File: src/rtl/johnson_pkg.sv
// Shared definitions for the Johnson counter phase monitor.
//   state_t      : monitor FSM states (SYNC, LOCKED, ERROR)
//   ERR_*        : err_code encodings
//   phase_w()    : width of a phase index for a given Johnson code width
package johnson_pkg;

  typedef enum logic [1:0] {
    SYNC   = 2'd0,
    LOCKED = 2'd1,
    ERROR  = 2'd2
  } state_t;

  localparam logic [1:0] ERR_NONE    = 2'b00;
  localparam logic [1:0] ERR_ILLEGAL = 2'b01;
  localparam logic [1:0] ERR_TRANS   = 2'b10;

  // A WIDTH-bit Johnson counter has 2*WIDTH states.
  function automatic int phase_w(input int width);
    return $clog2(2 * width);
  endfunction

endpackage

File: src/rtl/johnson_decode.sv
// Combinational Johnson code decoder.
//   code  in  WIDTH         Johnson code, bit 0 = first stage
//   legal out 1             code is one of the 2*WIDTH valid states
//   phase out phase_w(WIDTH) phase index of the code (0 when illegal)
module johnson_decode
  import johnson_pkg::*;
#(
  parameter int WIDTH = 3
) (
  input  logic [WIDTH-1:0]          code,
  output logic                      legal,
  output logic [phase_w(WIDTH)-1:0] phase
);

  localparam int NPH = 2 * WIDTH;
  localparam int PW  = phase_w(WIDTH);
  localparam logic [WIDTH-1:0] ONES = '1;

  // Phases 0..WIDTH fill with ones from bit 0; later phases drain them
  // from bit 0 upward.
  function automatic logic [WIDTH-1:0] pattern(input int k);
    if (k <= WIDTH) return WIDTH'((32'd1 << k) - 32'd1);
    else            return ONES << (k - WIDTH);
  endfunction

  always_comb begin
    // NOTE: defaults first so every path assigns both outputs; without them
    // an unmatched code would infer a latch.
    legal = 1'b0;
    phase = '0;
    for (int k = 0; k < NPH; k++) begin
      if (code == pattern(k)) begin
        legal = 1'b1;
        phase = PW'(k);
      end
    end
  end

endmodule

File: src/rtl/johnson_phase_monitor.sv
// Johnson counter phase monitor.
// Captures the upstream Johnson code, decodes it to a phase, checks that each
// clock advances exactly one step, locks after LOCK_COUNT good steps, counts
// revolutions and flags illegal codes / bad transitions with a sticky error.
//   clk          in   system clock, rising edge
//   reset        in   synchronous active-high reset
//   jc_in        in   Johnson code from upstream counter
//   clr_err      in   clears the sticky error (only acted on in ERROR)
//   phase        out  last legally decoded phase index
//   phase_onehot out  one-hot of phase while phase_valid, else zero
//   phase_valid  out  high in LOCKED
//   wrap         out  one-cycle pulse on a locked last->0 step
//   rev_count    out  wrap pulse count, modulo 2^REV_W
//   err          out  sticky fault flag
//   err_code     out  fault cause (ERR_NONE / ERR_ILLEGAL / ERR_TRANS)
module johnson_phase_monitor
  import johnson_pkg::*;
#(
  parameter int WIDTH      = 3,
  parameter int LOCK_COUNT = 2,
  parameter int REV_W      = 8
) (
  input  logic                      clk,
  input  logic                      reset,
  input  logic [WIDTH-1:0]          jc_in,
  input  logic                      clr_err,
  output logic [phase_w(WIDTH)-1:0] phase,
  output logic [2*WIDTH-1:0]        phase_onehot,
  output logic                      phase_valid,
  output logic                      wrap,
  output logic [REV_W-1:0]          rev_count,
  output logic                      err,
  output logic [1:0]                err_code
);

  localparam int NPH = 2 * WIDTH;
  localparam int PW  = phase_w(WIDTH);
  localparam logic [PW-1:0]  PH_LAST   = PW'(NPH - 1);
  localparam logic [3:0]     LOCK_LAST = 4'(LOCK_COUNT - 1);
  localparam logic [NPH-1:0] OH_ZERO   = NPH'(1);

  // Stage 1 capture
  logic [WIDTH-1:0] jc_q;
  logic             jc_vld;

  // Stage 2 state
  state_t           state;
  logic             prev_vld;
  logic [3:0]       lock_cnt;

  logic             dec_legal;
  logic [PW-1:0]    dec_phase;
  logic [PW-1:0]    succ;
  logic             is_succ;

  function automatic logic [NPH-1:0] onehot(input logic [PW-1:0] p);
    return OH_ZERO << p;
  endfunction

  always_ff @(posedge clk) begin
    // NOTE: registered state is always written with <=, so every flop sees
    // the pre-edge values of the others regardless of statement order.
    if (reset) begin
      jc_q   <= '0;
      jc_vld <= 1'b0;
    end else begin
      jc_q   <= jc_in;
      jc_vld <= 1'b1;
    end
  end

  johnson_decode #(.WIDTH(WIDTH)) u_decode (
    .code  (jc_q),
    .legal (dec_legal),
    .phase (dec_phase)
  );

  // The phase register doubles as the reference for the next transition.
  assign succ    = (phase == PH_LAST) ? '0 : phase + PW'(1);
  assign is_succ = prev_vld && dec_legal && (dec_phase == succ);

  always_ff @(posedge clk) begin
    if (reset) begin
      state        <= SYNC;
      prev_vld     <= 1'b0;
      lock_cnt     <= '0;
      phase        <= '0;
      phase_onehot <= '0;
      phase_valid  <= 1'b0;
      wrap         <= 1'b0;
      rev_count    <= '0;
      err          <= 1'b0;
      err_code     <= ERR_NONE;
    end else begin
      wrap <= 1'b0;
      unique case (state)
        SYNC: begin
          if (jc_vld) begin
            if (!dec_legal) begin
              // Tolerated while hunting; forget the reference.
              prev_vld <= 1'b0;
              lock_cnt <= '0;
            end else begin
              phase    <= dec_phase;
              prev_vld <= 1'b1;
              if (is_succ) begin
                lock_cnt <= lock_cnt + 4'd1;
                if (lock_cnt == LOCK_LAST) begin
                  state        <= LOCKED;
                  phase_valid  <= 1'b1;
                  phase_onehot <= onehot(dec_phase);
                end
              end else begin
                lock_cnt <= '0;
              end
            end
          end
        end

        LOCKED: begin
          if (!dec_legal) begin
            state        <= ERROR;
            err          <= 1'b1;
            err_code     <= ERR_ILLEGAL;
            phase_valid  <= 1'b0;
            phase_onehot <= '0;
          end else begin
            phase <= dec_phase;
            if (is_succ) begin
              phase_onehot <= onehot(dec_phase);
              if (phase == PH_LAST) begin
                wrap      <= 1'b1;
                rev_count <= rev_count + REV_W'(1);
              end
            end else begin
              // Stall, reversal or skip: upstream must advance every cycle.
              state        <= ERROR;
              err          <= 1'b1;
              err_code     <= ERR_TRANS;
              phase_valid  <= 1'b0;
              phase_onehot <= '0;
            end
          end
        end

        ERROR: begin
          // Phase and the first fault cause hold until cleared.
          if (clr_err) begin
            state    <= SYNC;
            err      <= 1'b0;
            err_code <= ERR_NONE;
            lock_cnt <= '0;
            prev_vld <= 1'b0;
          end
        end

        default: state <= SYNC;
      endcase
    end
  end

endmodule

File: config.mk
export PLATFORM = asap7
export DESIGN_NAME = johnson_phase_monitor
export DESIGN_NICKNAME = d
export VERILOG_FILES = /design/src/rtl/johnson_pkg.sv /design/src/rtl/johnson_decode.sv /design/src/rtl/johnson_phase_monitor.sv
export SDC_FILE = /design/constraint.sdc
export NUM_CORES = 1
export LEC_CHECK = 0
export ABC_AREA = 1
export BUFFER_PORTS_ARGS = -buffer_cell BUFx2_ASAP7_75t_R
export CORE_MARGIN = 1
export CORE_UTILIZATION = 53
export CORNER = WC
export DETAILED_ROUTE_END_ITERATION = 7
export PLACE_DENSITY_LB_ADDON = 0.1
export SKIP_LAST_GASP = 1
export SLEW_MARGIN = 20
export SYNTH_ARGS = -nofsm -noshare
export SYNTH_HDL_FRONTEND = slang
export SYNTH_SLANG_ARGS = --single-unit
export TNS_END_PERCENT = 10
File: constraint.sdc
# times in ps, capacitances in fF
create_clock -name clk -period 490 [get_ports clk]
set_clock_uncertainty 10 [all_clocks]
set_input_delay 24.5 -clock clk [delete_from_list [all_inputs] [get_ports clk]]
set_output_delay 24.5 -clock clk [all_outputs]
set_load 0.5 [all_outputs]
==> flow_summary.json, run 1 <==
{
  "fin_cells": 341,
  "rows": 27,
  "synth_area_leaders": "DFFHQNx1 (32%), AOI21x1 (9.7%), NOR2x1 (7.3%)",
  "start_util": 0.552,
  "start_kind": "flop",
  "synth_comb_area_leader": "simple AND/OR/NAND/NOR gates",
  "worstPathRequired_ps": 534,
  "power_density_nw_per_um2": 3590,
  "ys_ff_latch": 33,
  "vias": 1914,
  "ys_async_sr_fraction": 0,
  "drt_pass1_iterations": 3,
  "fp.dieW_um": 9.52,
  "placed_cells": 319,
  "ys_warn_count": 1,
  "detailed_place.area_um2": 33.2,
  "area_growth_syn_to_layout_pct": 17.6,
  "synth_cell_type_count": 28,
  "die-area_um2": 90.6,
  "ys_top_cells_by_count": "INVx1 (36), DFFHQNx1 (33), AOI21x1 (25), NOR2x1 (25), NAND2x1 (23)",
  "period_share": 0.974,
  "cts.path.max_buffers": 2,
  "core_um2": 54.3,
  "post-route-cell-area_um2": 35.2,
  "hold_start": "reset",
  "gp_congestion": 0.527,
  "tritoncts": "built",
  "p_int_w": 0.0000934,
  "synthCells": 240,
  "synth-simple-area-share": 0.326,
  "hold_depth": 3,
  "synth_xor_xnor_area_share": 0.0589,
  "critical_path_class": "reg -> reg",
  "synth.most_common_cell": "INVx1",
  "root_buffer": "BUFx2",
  "crit_path_cell_trace": "INVx4 > AOI21x1 > NAND2x1 > NAND3x1 > AOI21x1 > NAND2x2 > NOR2x2 > BUFx4f > NAND3x1 > AOI21x1",
  "fmax_ghz": 2.09,
  "power_switching_share": 0.258,
  "ys.flop_type": "DFFHQNx1",
  "drtAntennaViolNets": 0,
  "synth_top_area_frac": 0.321,
  "fin_crit_ps": 477,
  "synth_area_um2": 30.0,
  "p_switching_w": 0.0000326,
  "leakage_nw": 451,
  "nNetsFinal": 292,
  "slew_viol_final": 0,
  "reg2reg_from": "jc_q[0]",
  "nFillCells": 324,
  "die_y_um": 9.52,
  "drt_iter0_drc": 24,
  "total_power_w": 0.000126,
  "io_pins": 28,
  "synth_fp_nets": 246,
  "cp_slowest_cell": "DFFHQNx2",
  "timing.final.hold_violations": 0,
  "synth_area_leader_cell": "DFFHQNx1",
  "synth_compound_area_frac": 0.194,
  "cp_max_fo": 8,
  "synth_adder_area_share": 0,
  "avgSynthCellArea_um2": 0.125,
  "hpwl_um": 338,
  "grt_start_max_net_pins": 14,
  "peakVddDrop_mv": 1.04,
  "reg2reg_depth": 10,
  "wirelength_um": 435,
  "clkSlewWorstSetupHoldPaths_ps": 50,
  "worst_slew_pin_slew_ps": 171,
  "clkPwrFrac": 0.351,
  "h-tree-depth": 2,
  "grt_pass1_vias": 1829,
  "hold_path.class": "in -> reg",
  "ys_seq_area_frac": 0.321,
  "crit_start": "jc_q[0]",
  "maxCapViolCount": 0,
  "drive_above_1_share": 0.352,
  "p_seq_frac": 0.514,
  "grt-ovfl-total": 0,
  "vias_per_cell": 5.61,
  "max-slew-margin-rel": 0.467,
  "crit_arrival_ps": 522,
  "cts_made_buffers": 5,
  "clock-sinks": 33,
  "portBuffers": 27,
  "drc": 0,
  "combPwrFrac": 0.135,
  "gr-usage-all-layers": 0.0640,
  "clkLatencyLatePin_ps": 77,
  "wl_per_cell_um": 1.28,
  "whs_ps": 3.09,
  "final_util": 0.649,
  "grt_pass1_wl_um": 747,
  "rsz0062_at_grt": "true",
  "crit_path_max_incr_delay_ps": 124,
  "end_kind": "flop",
  "diodes": 0,
  "path_common_cell": "AOI21x1",
  "hold_path_end": "err_code[0]",
  "rrSetupSlack_ps": 13,
  "timing.rr.end": "rev_count[3]",
  "status": "completed",
  "finalSetupViolations": 0
}
==> logic make-up (layout without fill, tap and decap cells) <==
| group | after synthesis | count (layout) |
|---|---|---|
| and+or+nand+nor | 93 | 94 |
| buffers and inverters | 53 | 99 |
| AOI/OAI and AO/OA | 50 | 50 |
| DFF | 33 | 33 |
| xor gates and xnor gates | 11 | 11 |
==> how the worst max path moves through the flow <==
stage / to / slack [ps] / depth (start not counted)
floorplan: rev_count[0] / -0.6 / 10
global placement: phase_onehot[2] / 5 / 11
detailed placement: phase_onehot[2] / 0.7 / 11
CTS: rev_count[0] / 0.3 / 10
global route: rev_count[3] / -6 / 10
finish: rev_count[3] / 13 / 10
==> power groups by stage <==
stage | clock network (W) | logic, W | registers [W]
after floorplan | 0 | 0.0000154 | 0.0000669
after global placement | 0 | 0.0000159 | 0.0000677
after detailed placement | 0 | 0.0000159 | 0.0000677
after CTS | 0.0000450 | 0.0000168 | 0.0000650
after global routing | 0.0000468 | 0.0000180 | 0.0000650
final | 0.0000443 | 0.0000171 | 0.0000650
==> flip-flops by register name (all words and copies together), names as in the netlist <==
name,cells
rev_count,8
lock_cnt,4
err_code,2
phase_onehot,6
prev_vld,1
wrap,1
jc_vld,1
phase,3
phase_valid,1
err,1
jc_q,3
state,2
==> metal layers <==
| layer | vias to the layer above | GRT usage | routed length (um) |
|---|---|---|---|
| M4 | 18 | 0.0266 | 30 |
| M3 | 67 | 0.118 | 200 |
| M5 | 0 | 0.0245 | 14 |
| M1 | 840 | - | - |
| M2 | 989 | 0.144 | 189 |
| M6 | 0 | 0 | 0 |
| M7 | - | 0 | 0 |
==> cell type report <==
type / count / area [um2] / area share
Tap cell: 54 / 1.57 / 0.0447
Sequential cell: 33 / 9.67 / 0.274
Multi-Input combinational cell: 155 / 17.5 / 0.496
Timing Repair Buffer: 48 / 3.63 / 0.103
Clock buffer: 8 / 0.846 / 0.0240
Inverter: 43 / 2.06 / 0.0583
==> metrics by stage <==
stage | TNS (ps) | setup WS (ps)
after global placement | 0 | 4.78
final | 0 | 12.7
after global routing | -38.0 | -6.41
after CTS | 0 | 0.313
after detailed placement | 0 | 0.660
after floorplan | -0.559 | -0.559
==> critical path: cells and delay by family, from the launching register on <==
family | cells | cell delay [ps]
flip-flops | 1 | 124
AND/OR/NAND/NOR | 5 | 143
buffers and inverters | 2 | 78
AO/OA/AOI/OAI | 3 | 97
==> layout by cell type, fill, tap and decap left out <==
cell      synthesis  routed
BUFx2             6      51
INVx1            36      36
DFFHQNx1         33      30
AOI21x1          25      25
NOR2x1           25      25
NAND2x1          23      23
OAI21x1          13      13
NAND3x1          11      11
XOR2x2           10      10
AND2x2            9       9
AO21x1            6       6
OR3x1             6       6
NOR2x2            5       5
NAND2x2           4       5
INVx2             4       4
AND3x1            4       4
AOI211x1          3       3
DFFHQNx2          0       3
INVx4             2       2
AND2x4            2       2
OA21x2            2       2
NOR3x1            2       2
BUFx10            0       2
INVx3             1       1
AND4x1            1       1
XNOR2x2           1       1
OR4x1             1       1
OA211x2           1       1
BUFx4f            2       1
BUFx3             0       1
BUFx6f            2       1
==> repair_timing <==
item / in CTS / in global routing
pin swaps: 0 / 1
gates resized for setup: 1 / 3
setup buffers: 0 / 5
hold buffers: 8 / 0
cloned: 0 / 1
hold endpoints to repair: 13 / 0
endpoints found under the setup margin: 7 / 15
Power figures use the tool's default switching activity.
==> run 2: changes to the inputs <==
==> constraint.sdc (replaced) <==
# times in ps, capacitances in fF
create_clock -name clk -period 490 [get_ports clk]
set_clock_uncertainty 10 [all_clocks]
set_input_delay 0 -clock clk [delete_from_list [all_inputs] [get_ports clk]]
set_output_delay 0 -clock clk [all_outputs]
set_load 0.5 [all_outputs]
==> run 2 against run 1 <==
- hold slack better by 10 ps
- critical path depth is the same
- global-route usage rose by 0.45 points
- non-clock buffer count increased by 8
- sequential power is essentially flat
- register-to-register slack gained 2 ps
- sequential share of layout area fell by 0.28 points
- power is 0.92% lower
- clock power decreased by 5.4%
- routed wire length rose by 3.7%
- largest cell class unchanged
- largest power group unchanged
==> flow_summary.json, run 2 (synthesis gave the netlist of run 1 again) <==
{
  "rows": 27,
  "root_buffer": "BUFx2",
  "drc": 0,
  "grt_pass1_wl_um": 790,
  "worstPathRequired_ps": 534,
  "slew_viol_final": 0,
  "cts.path.max_buffers": 2,
  "start_kind": "flop",
  "portBuffers": 27,
  "clkLatencyLatePin_ps": 76,
  "peakVddDrop_mv": 1.01,
  "clock-sinks": 33,
  "die-area_um2": 90.6,
  "fin_crit_ps": 475,
  "grt-ovfl-total": 0,
  "drtAntennaViolNets": 0,
  "final_cell_mix": "BUFx2 (58), INVx1 (36), DFFHQNx1 (30)",
  "maxCapViolCount": 0,
  "final_common_cell": "BUFx2",
  "detailed_place.area_um2": 33.2,
  "wl_per_cell_um": 1.30,
  "largest_reg_flops": 8,
  "worst_slew_pin_slew_ps": 171,
  "fp.dieW_um": 9.52,
  "top_regs": "rev_count: 8 flops, phase_onehot: 6 flops, lock_cnt: 4 flops",
  "max-slew-margin-rel": 0.467,
  "clkSlewWorstSetupHoldPaths_ps": 47,
  "finalSetupViolations": 0,
  "top_register": "rev_count",
  "start_util": 0.552,
  "period_share": 0.970,
  "hpwl_um": 344,
  "core_um2": 54.3,
  "die_y_um": 9.52,
  "drt_pass1_iterations": 3,
  "hold_depth": 5,
  "end_kind": "flop",
  "wirelength_um": 451,
  "nNetsFinal": 299,
  "rsz0062_at_grt": "true",
  "drive_above_1_share": 0.367,
  "io_pins": 28,
  "tritoncts": "built",
  "crit_arrival_ps": 520,
  "area_growth_syn_to_layout_pct": 18.8,
  "critical_path_class": "reg -> reg",
  "power_density_nw_per_um2": 3520,
  "drt_iter0_drc": 19,
  "vias": 1930,
  "timing.final.hold_violations": 0,
  "final_util": 0.655,
  "finalSetupTns_ps": 0,
  "reg2reg_depth": 10,
  "gr-usage-all-layers": 0.0685,
  "diodes": 0,
  "hold_path.class": "in -> reg",
  "fmax_ghz": 2.10,
  "leakage_nw": 454,
  "h-tree-depth": 2,
  "gp_congestion": 0.513,
  "grt_pass1_vias": 1924,
  "cts_made_buffers": 5,
  "status": "completed",
  "total_power_w": 0.000125,
  "cp_max_fo": 6,
  "vias_per_cell": 5.55,
  "post-route-cell-area_um2": 35.6,
  "grt_start_max_net_pins": 14
}
==> run 2: timing repair <==
action	CTS	global route
hold buffers	13	1
setup buffers	2	4
pin swaps	0	2
endpoints found under the hold margin	14	1
gates resized for setup	1	2
endpoints found under the setup margin	13	15
==> run 2: path summary, 6_finish.rpt <==
check | slack [ps] | from | to
hold reg to reg | 82 | phase_onehot[4] | phase_onehot[4]
hold / removal | 13 | jc_in[1] | jc_q[1]
setup / recovery | 15 | jc_q[0] | phase_onehot[5]
setup reg to reg | 15 | jc_q[0] | phase_onehot[5]
==> run 2: per-layer routing <==
metal  part of all wire  global-route usage  wire length (um)  vias to the layer above
M1                    -                   -                 -                      853
M2                 0.43               0.151               192                      997
M3                 0.47               0.132               213                       63
M4                0.073              0.0299                33                       17
M5                0.027              0.0211                12                        0
M6                    0                   0                 0                        0
M7                    0                   0                 0                        -
==> run 2: metrics by stage <==
step | hold WS (ps) | cells | setup slack [ps]
after global routing | 7.90 | 348 | -8.26
after floorplan | 0.932 | 240 | -0.559
after global placement | 27.0 | 320 | 6.27
after detailed placement | 27.1 | 320 | -1.68
after CTS | 1.24 | 343 | 4.59
final | 13.1 | 348 | 14.7
==> run 2: layout make-up <==
type | count | area, um2
Inverter | 43 | 2.06
Tap cell | 54 | 1.57
Timing Repair Buffer | 56 | 4.18
Sequential cell | 33 | 9.67
Clock buffer | 8 | 0.802
Fill cell | 310 | 18.7
Multi-Input combinational cell | 154 | 17.3
==> run 2: worst max-delay path: stages, from the launching register on <==
cell and delay, ps:
DFFHQNx2 123, INVx4 28, AOI21x1 33, NAND2x1 32
NAND3x1 23, AOI21x1 38, BUFx2 43, NAND3x1 15
AOI21x1 53, NAND2x1 31, AOI21x1 21
==> run 2: power breakdown <==
part / leakage (nW) / switching [W] / internal [W]
sequential: 87.0 / 0.00000148 / 0.0000634
clock: 12.7 / 0.0000213 / 0.0000206
combinational: 355 / 0.0000102 / 0.00000792
total: 454 / 0.0000329 / 0.0000919
==> run 3: changes to the inputs <==
--- a/config.mk
+++ b/config.mk
@@ -6,11 +6,12 @@
 export NUM_CORES = 1
 export LEC_CHECK = 0
 export ABC_AREA = 1
-export BUFFER_PORTS_ARGS = -buffer_cell BUFx2_ASAP7_75t_R
 export CORE_MARGIN = 1
-export CORE_UTILIZATION = 53
+export CORE_UTILIZATION = 55
 export CORNER = WC
+export CTS_CLUSTER_SIZE = 24
 export DETAILED_ROUTE_END_ITERATION = 7
+export DONT_BUFFER_PORTS = 1
 export PLACE_DENSITY_LB_ADDON = 0.1
 export SKIP_LAST_GASP = 1
 export SLEW_MARGIN = 20
==> run 3 against run 2 <==
- sequential power about the same
- critical path depth increased by 1
- die area shrank 2.9%
- largest power group unchanged
- power shrank 7.5%
- first-iteration DRC count is 26% lower
- setup slack worse by 3.0 ps
- design area down 5.0%
- non-clock buffer count decreased by 21
- final cell count down 6.0%
- clock power decreased by 21%
- hold slack worse by 1.9 ps
- register-to-register slack worse by 3 ps
==> flow_summary.json, run 3 (synthesis gave the netlist of run 1 again) <==
{
  "status": "completed",
  "diodes": 0,
  "reg2reg_depth": 11,
  "top_register": "rev_count",
  "fp.dieW_um": 9.38,
  "final_util": 0.632,
  "die_y_um": 9.38,
  "wirelength_um": 444,
  "path_common_cell": "AOI21x1",
  "nFillCells": 311,
  "placed_cells": 291,
  "grt_use_m2": 0.142,
  "clkLatencyLatePin_ps": 77,
  "reg2reg_from": "jc_q[1]",
  "drtAntennaViolNets": 0,
  "rows": 27,
  "vias_per_cell": 5.69,
  "m3_usage": 0.121,
  "detailed_place.area_um2": 31.2,
  "period_share": 0.976,
  "fin_cells": 327,
  "drive_above_1_share": 0.315,
  "cp_max_fo": 6,
  "io_pins": 28,
  "h-tree-depth": 2,
  "use_m4": 0.0361,
  "crit_arrival_ps": 520,
  "cp_slowest_cell": "DFFHQNx2",
  "grt-ovfl-total": 0,
  "drc": 0,
  "grt_pass1_wl_um": 737,
  "portBuffers": 0,
  "setup_slack_ps": 11.8,
  "clock-sinks": 33,
  "top_usage_layer": "M2",
  "grt_pass1_vias": 1736,
  "tritoncts": "built",
  "drt_iter0_drc": 14,
  "power_density_nw_per_um2": 3420,
  "vias": 1861,
  "grt_start_max_net_pins": 22,
  "post-place-ws_ps": 4.43,
  "multi_input_area_um2": 17.3,
  "die-area_um2": 88.0,
  "maxCapViolCount": 0,
  "critical_path_class": "reg -> reg",
  "area_growth_syn_to_layout_pct": 12.9,
  "critPathBufInv": 3,
  "crit_start": "jc_q[1]",
  "crit_path_max_incr_delay_ps": 127,
  "hpwl_um": 330,
  "rrSetupSlack_ps": 12,
  "gr-usage-all-layers": 0.0656,
  "top_regs": "rev_count: 8 flops, phase_onehot: 6 flops, lock_cnt: 4 flops",
  "final_cell_mix": "BUFx2 (40), INVx1 (36), DFFHQNx1 (31)",
  "root_buffer": "BUFx2",
  "start_kind": "flop",
  "finalSetupViolations": 0,
  "timing.final.hold_violations": 0,
  "peakVddDrop_mv": 1.02,
  "crit_path_cell_trace": "INVx4 > BUFx2 > OAI21x1 > NOR2x1 > OAI21x1 > AOI21x1 > BUFx2 > NAND3x1 > AOI21x1 > NAND2x1 > AOI21x1",
  "regArea_um2": 9.65,
  "final_common_cell": "BUFx2",
  "gp_congestion": 0.520,
  "hold_path.class": "in -> reg",
  "worstPathRequired_ps": 531,
  "critical_path_depth": 11,
  "path_delay_family": "compound AO/OA/AOI/OAI gates",
  "cp-endpoint": "phase_onehot[4]",
  "wl_per_cell_um": 1.36,
  "max-slew-margin-rel": 0.415,
  "slew_viol_final": 0,
  "fin_crit_ps": 478,
  "rsz0062_at_grt": "true",
  "leakage_nw": 408,
  "post-route-cell-area_um2": 33.8,
  "start_util": 0.560,
  "clkSlewWorstSetupHoldPaths_ps": 48,
  "drt_pass1_iterations": 2,
  "cts_made_buffers": 5,
  "largest_reg_flops": 8,
  "cts.path.max_buffers": 2,
  "end_kind": "flop",
  "timing.rr.end": "phase_onehot[4]",
  "core_um2": 53.5,
  "fmax_ghz": 2.09,
  "nNetsFinal": 278,
  "worst_slew_pin_slew_ps": 187
}
[run 3: worst min path at each step]
stage | endpoint | start | slack, ps | cells after the start
global route | jc_q[1] | jc_in[1] | 12 | 5
global placement | rev_count[6] | reset | -16 | 1
CTS | phase_onehot[1] | reset | 10 | 3
floorplan | jc_q[1] | jc_in[1] | 0.9 | 1
finish | rev_count[6] | reset | 11 | 3
detailed placement | rev_count[5] | reset | -16 | 1
[run 3: power by group]
group	internal [W]	switching (W)	leakage (nW)
combinational	0.00000753	0.0000100	314
sequential	0.0000634	0.00000150	86.4
clock	0.0000127	0.0000202	7.54
total	0.0000836	0.0000317	408
[run 3: final cells by class]
| cell class | count | area share |
|---|---|---|
| Clock buffer | 8 | 0.0172 |
| Inverter | 43 | 0.0607 |
| Multi-Input combinational cell | 154 | 0.512 |
| Sequential cell | 33 | 0.285 |
| Tap cell | 54 | 0.0465 |
| Timing Repair Buffer | 35 | 0.0784 |
[run 3: stage by stage]
step	setup TNS [ps]	hold WS (ps)	power, W
6_report	0	11.2	0.000116
2_1_floorplan	-0.559	0.932	0.0000823
4_1_cts	0	10.4	0.000116
5_1_grt	-25.3	12.1	0.000119
3_5_place_dp	0	-16.0	0.0000817
3_3_place_gp	0	-15.9	0.0000816
[run 3: timing repair]
item	CTS	global route
gates resized for setup	1	1
hold buffers	18	0
pin swaps	0	5
endpoints found under the hold margin	32	0
setup buffers	2	8
setup endpoints to repair	7	14
[run 3: worst min-delay path, stage by stage]
cell     delay (ps)
BUFx2            19
BUFx2            73
AOI21x1          29
[run 3: routing by layer]
| layer | vias to the layer above | wire length, um |
|---|---|---|
| M1 | 811 | - |
| M2 | 955 | 180 |
| M3 | 76 | 204 |
| M4 | 19 | 45 |
| M5 | 0 | 14 |
| M6 | 0 | 0 |
| M7 | - | 0 |
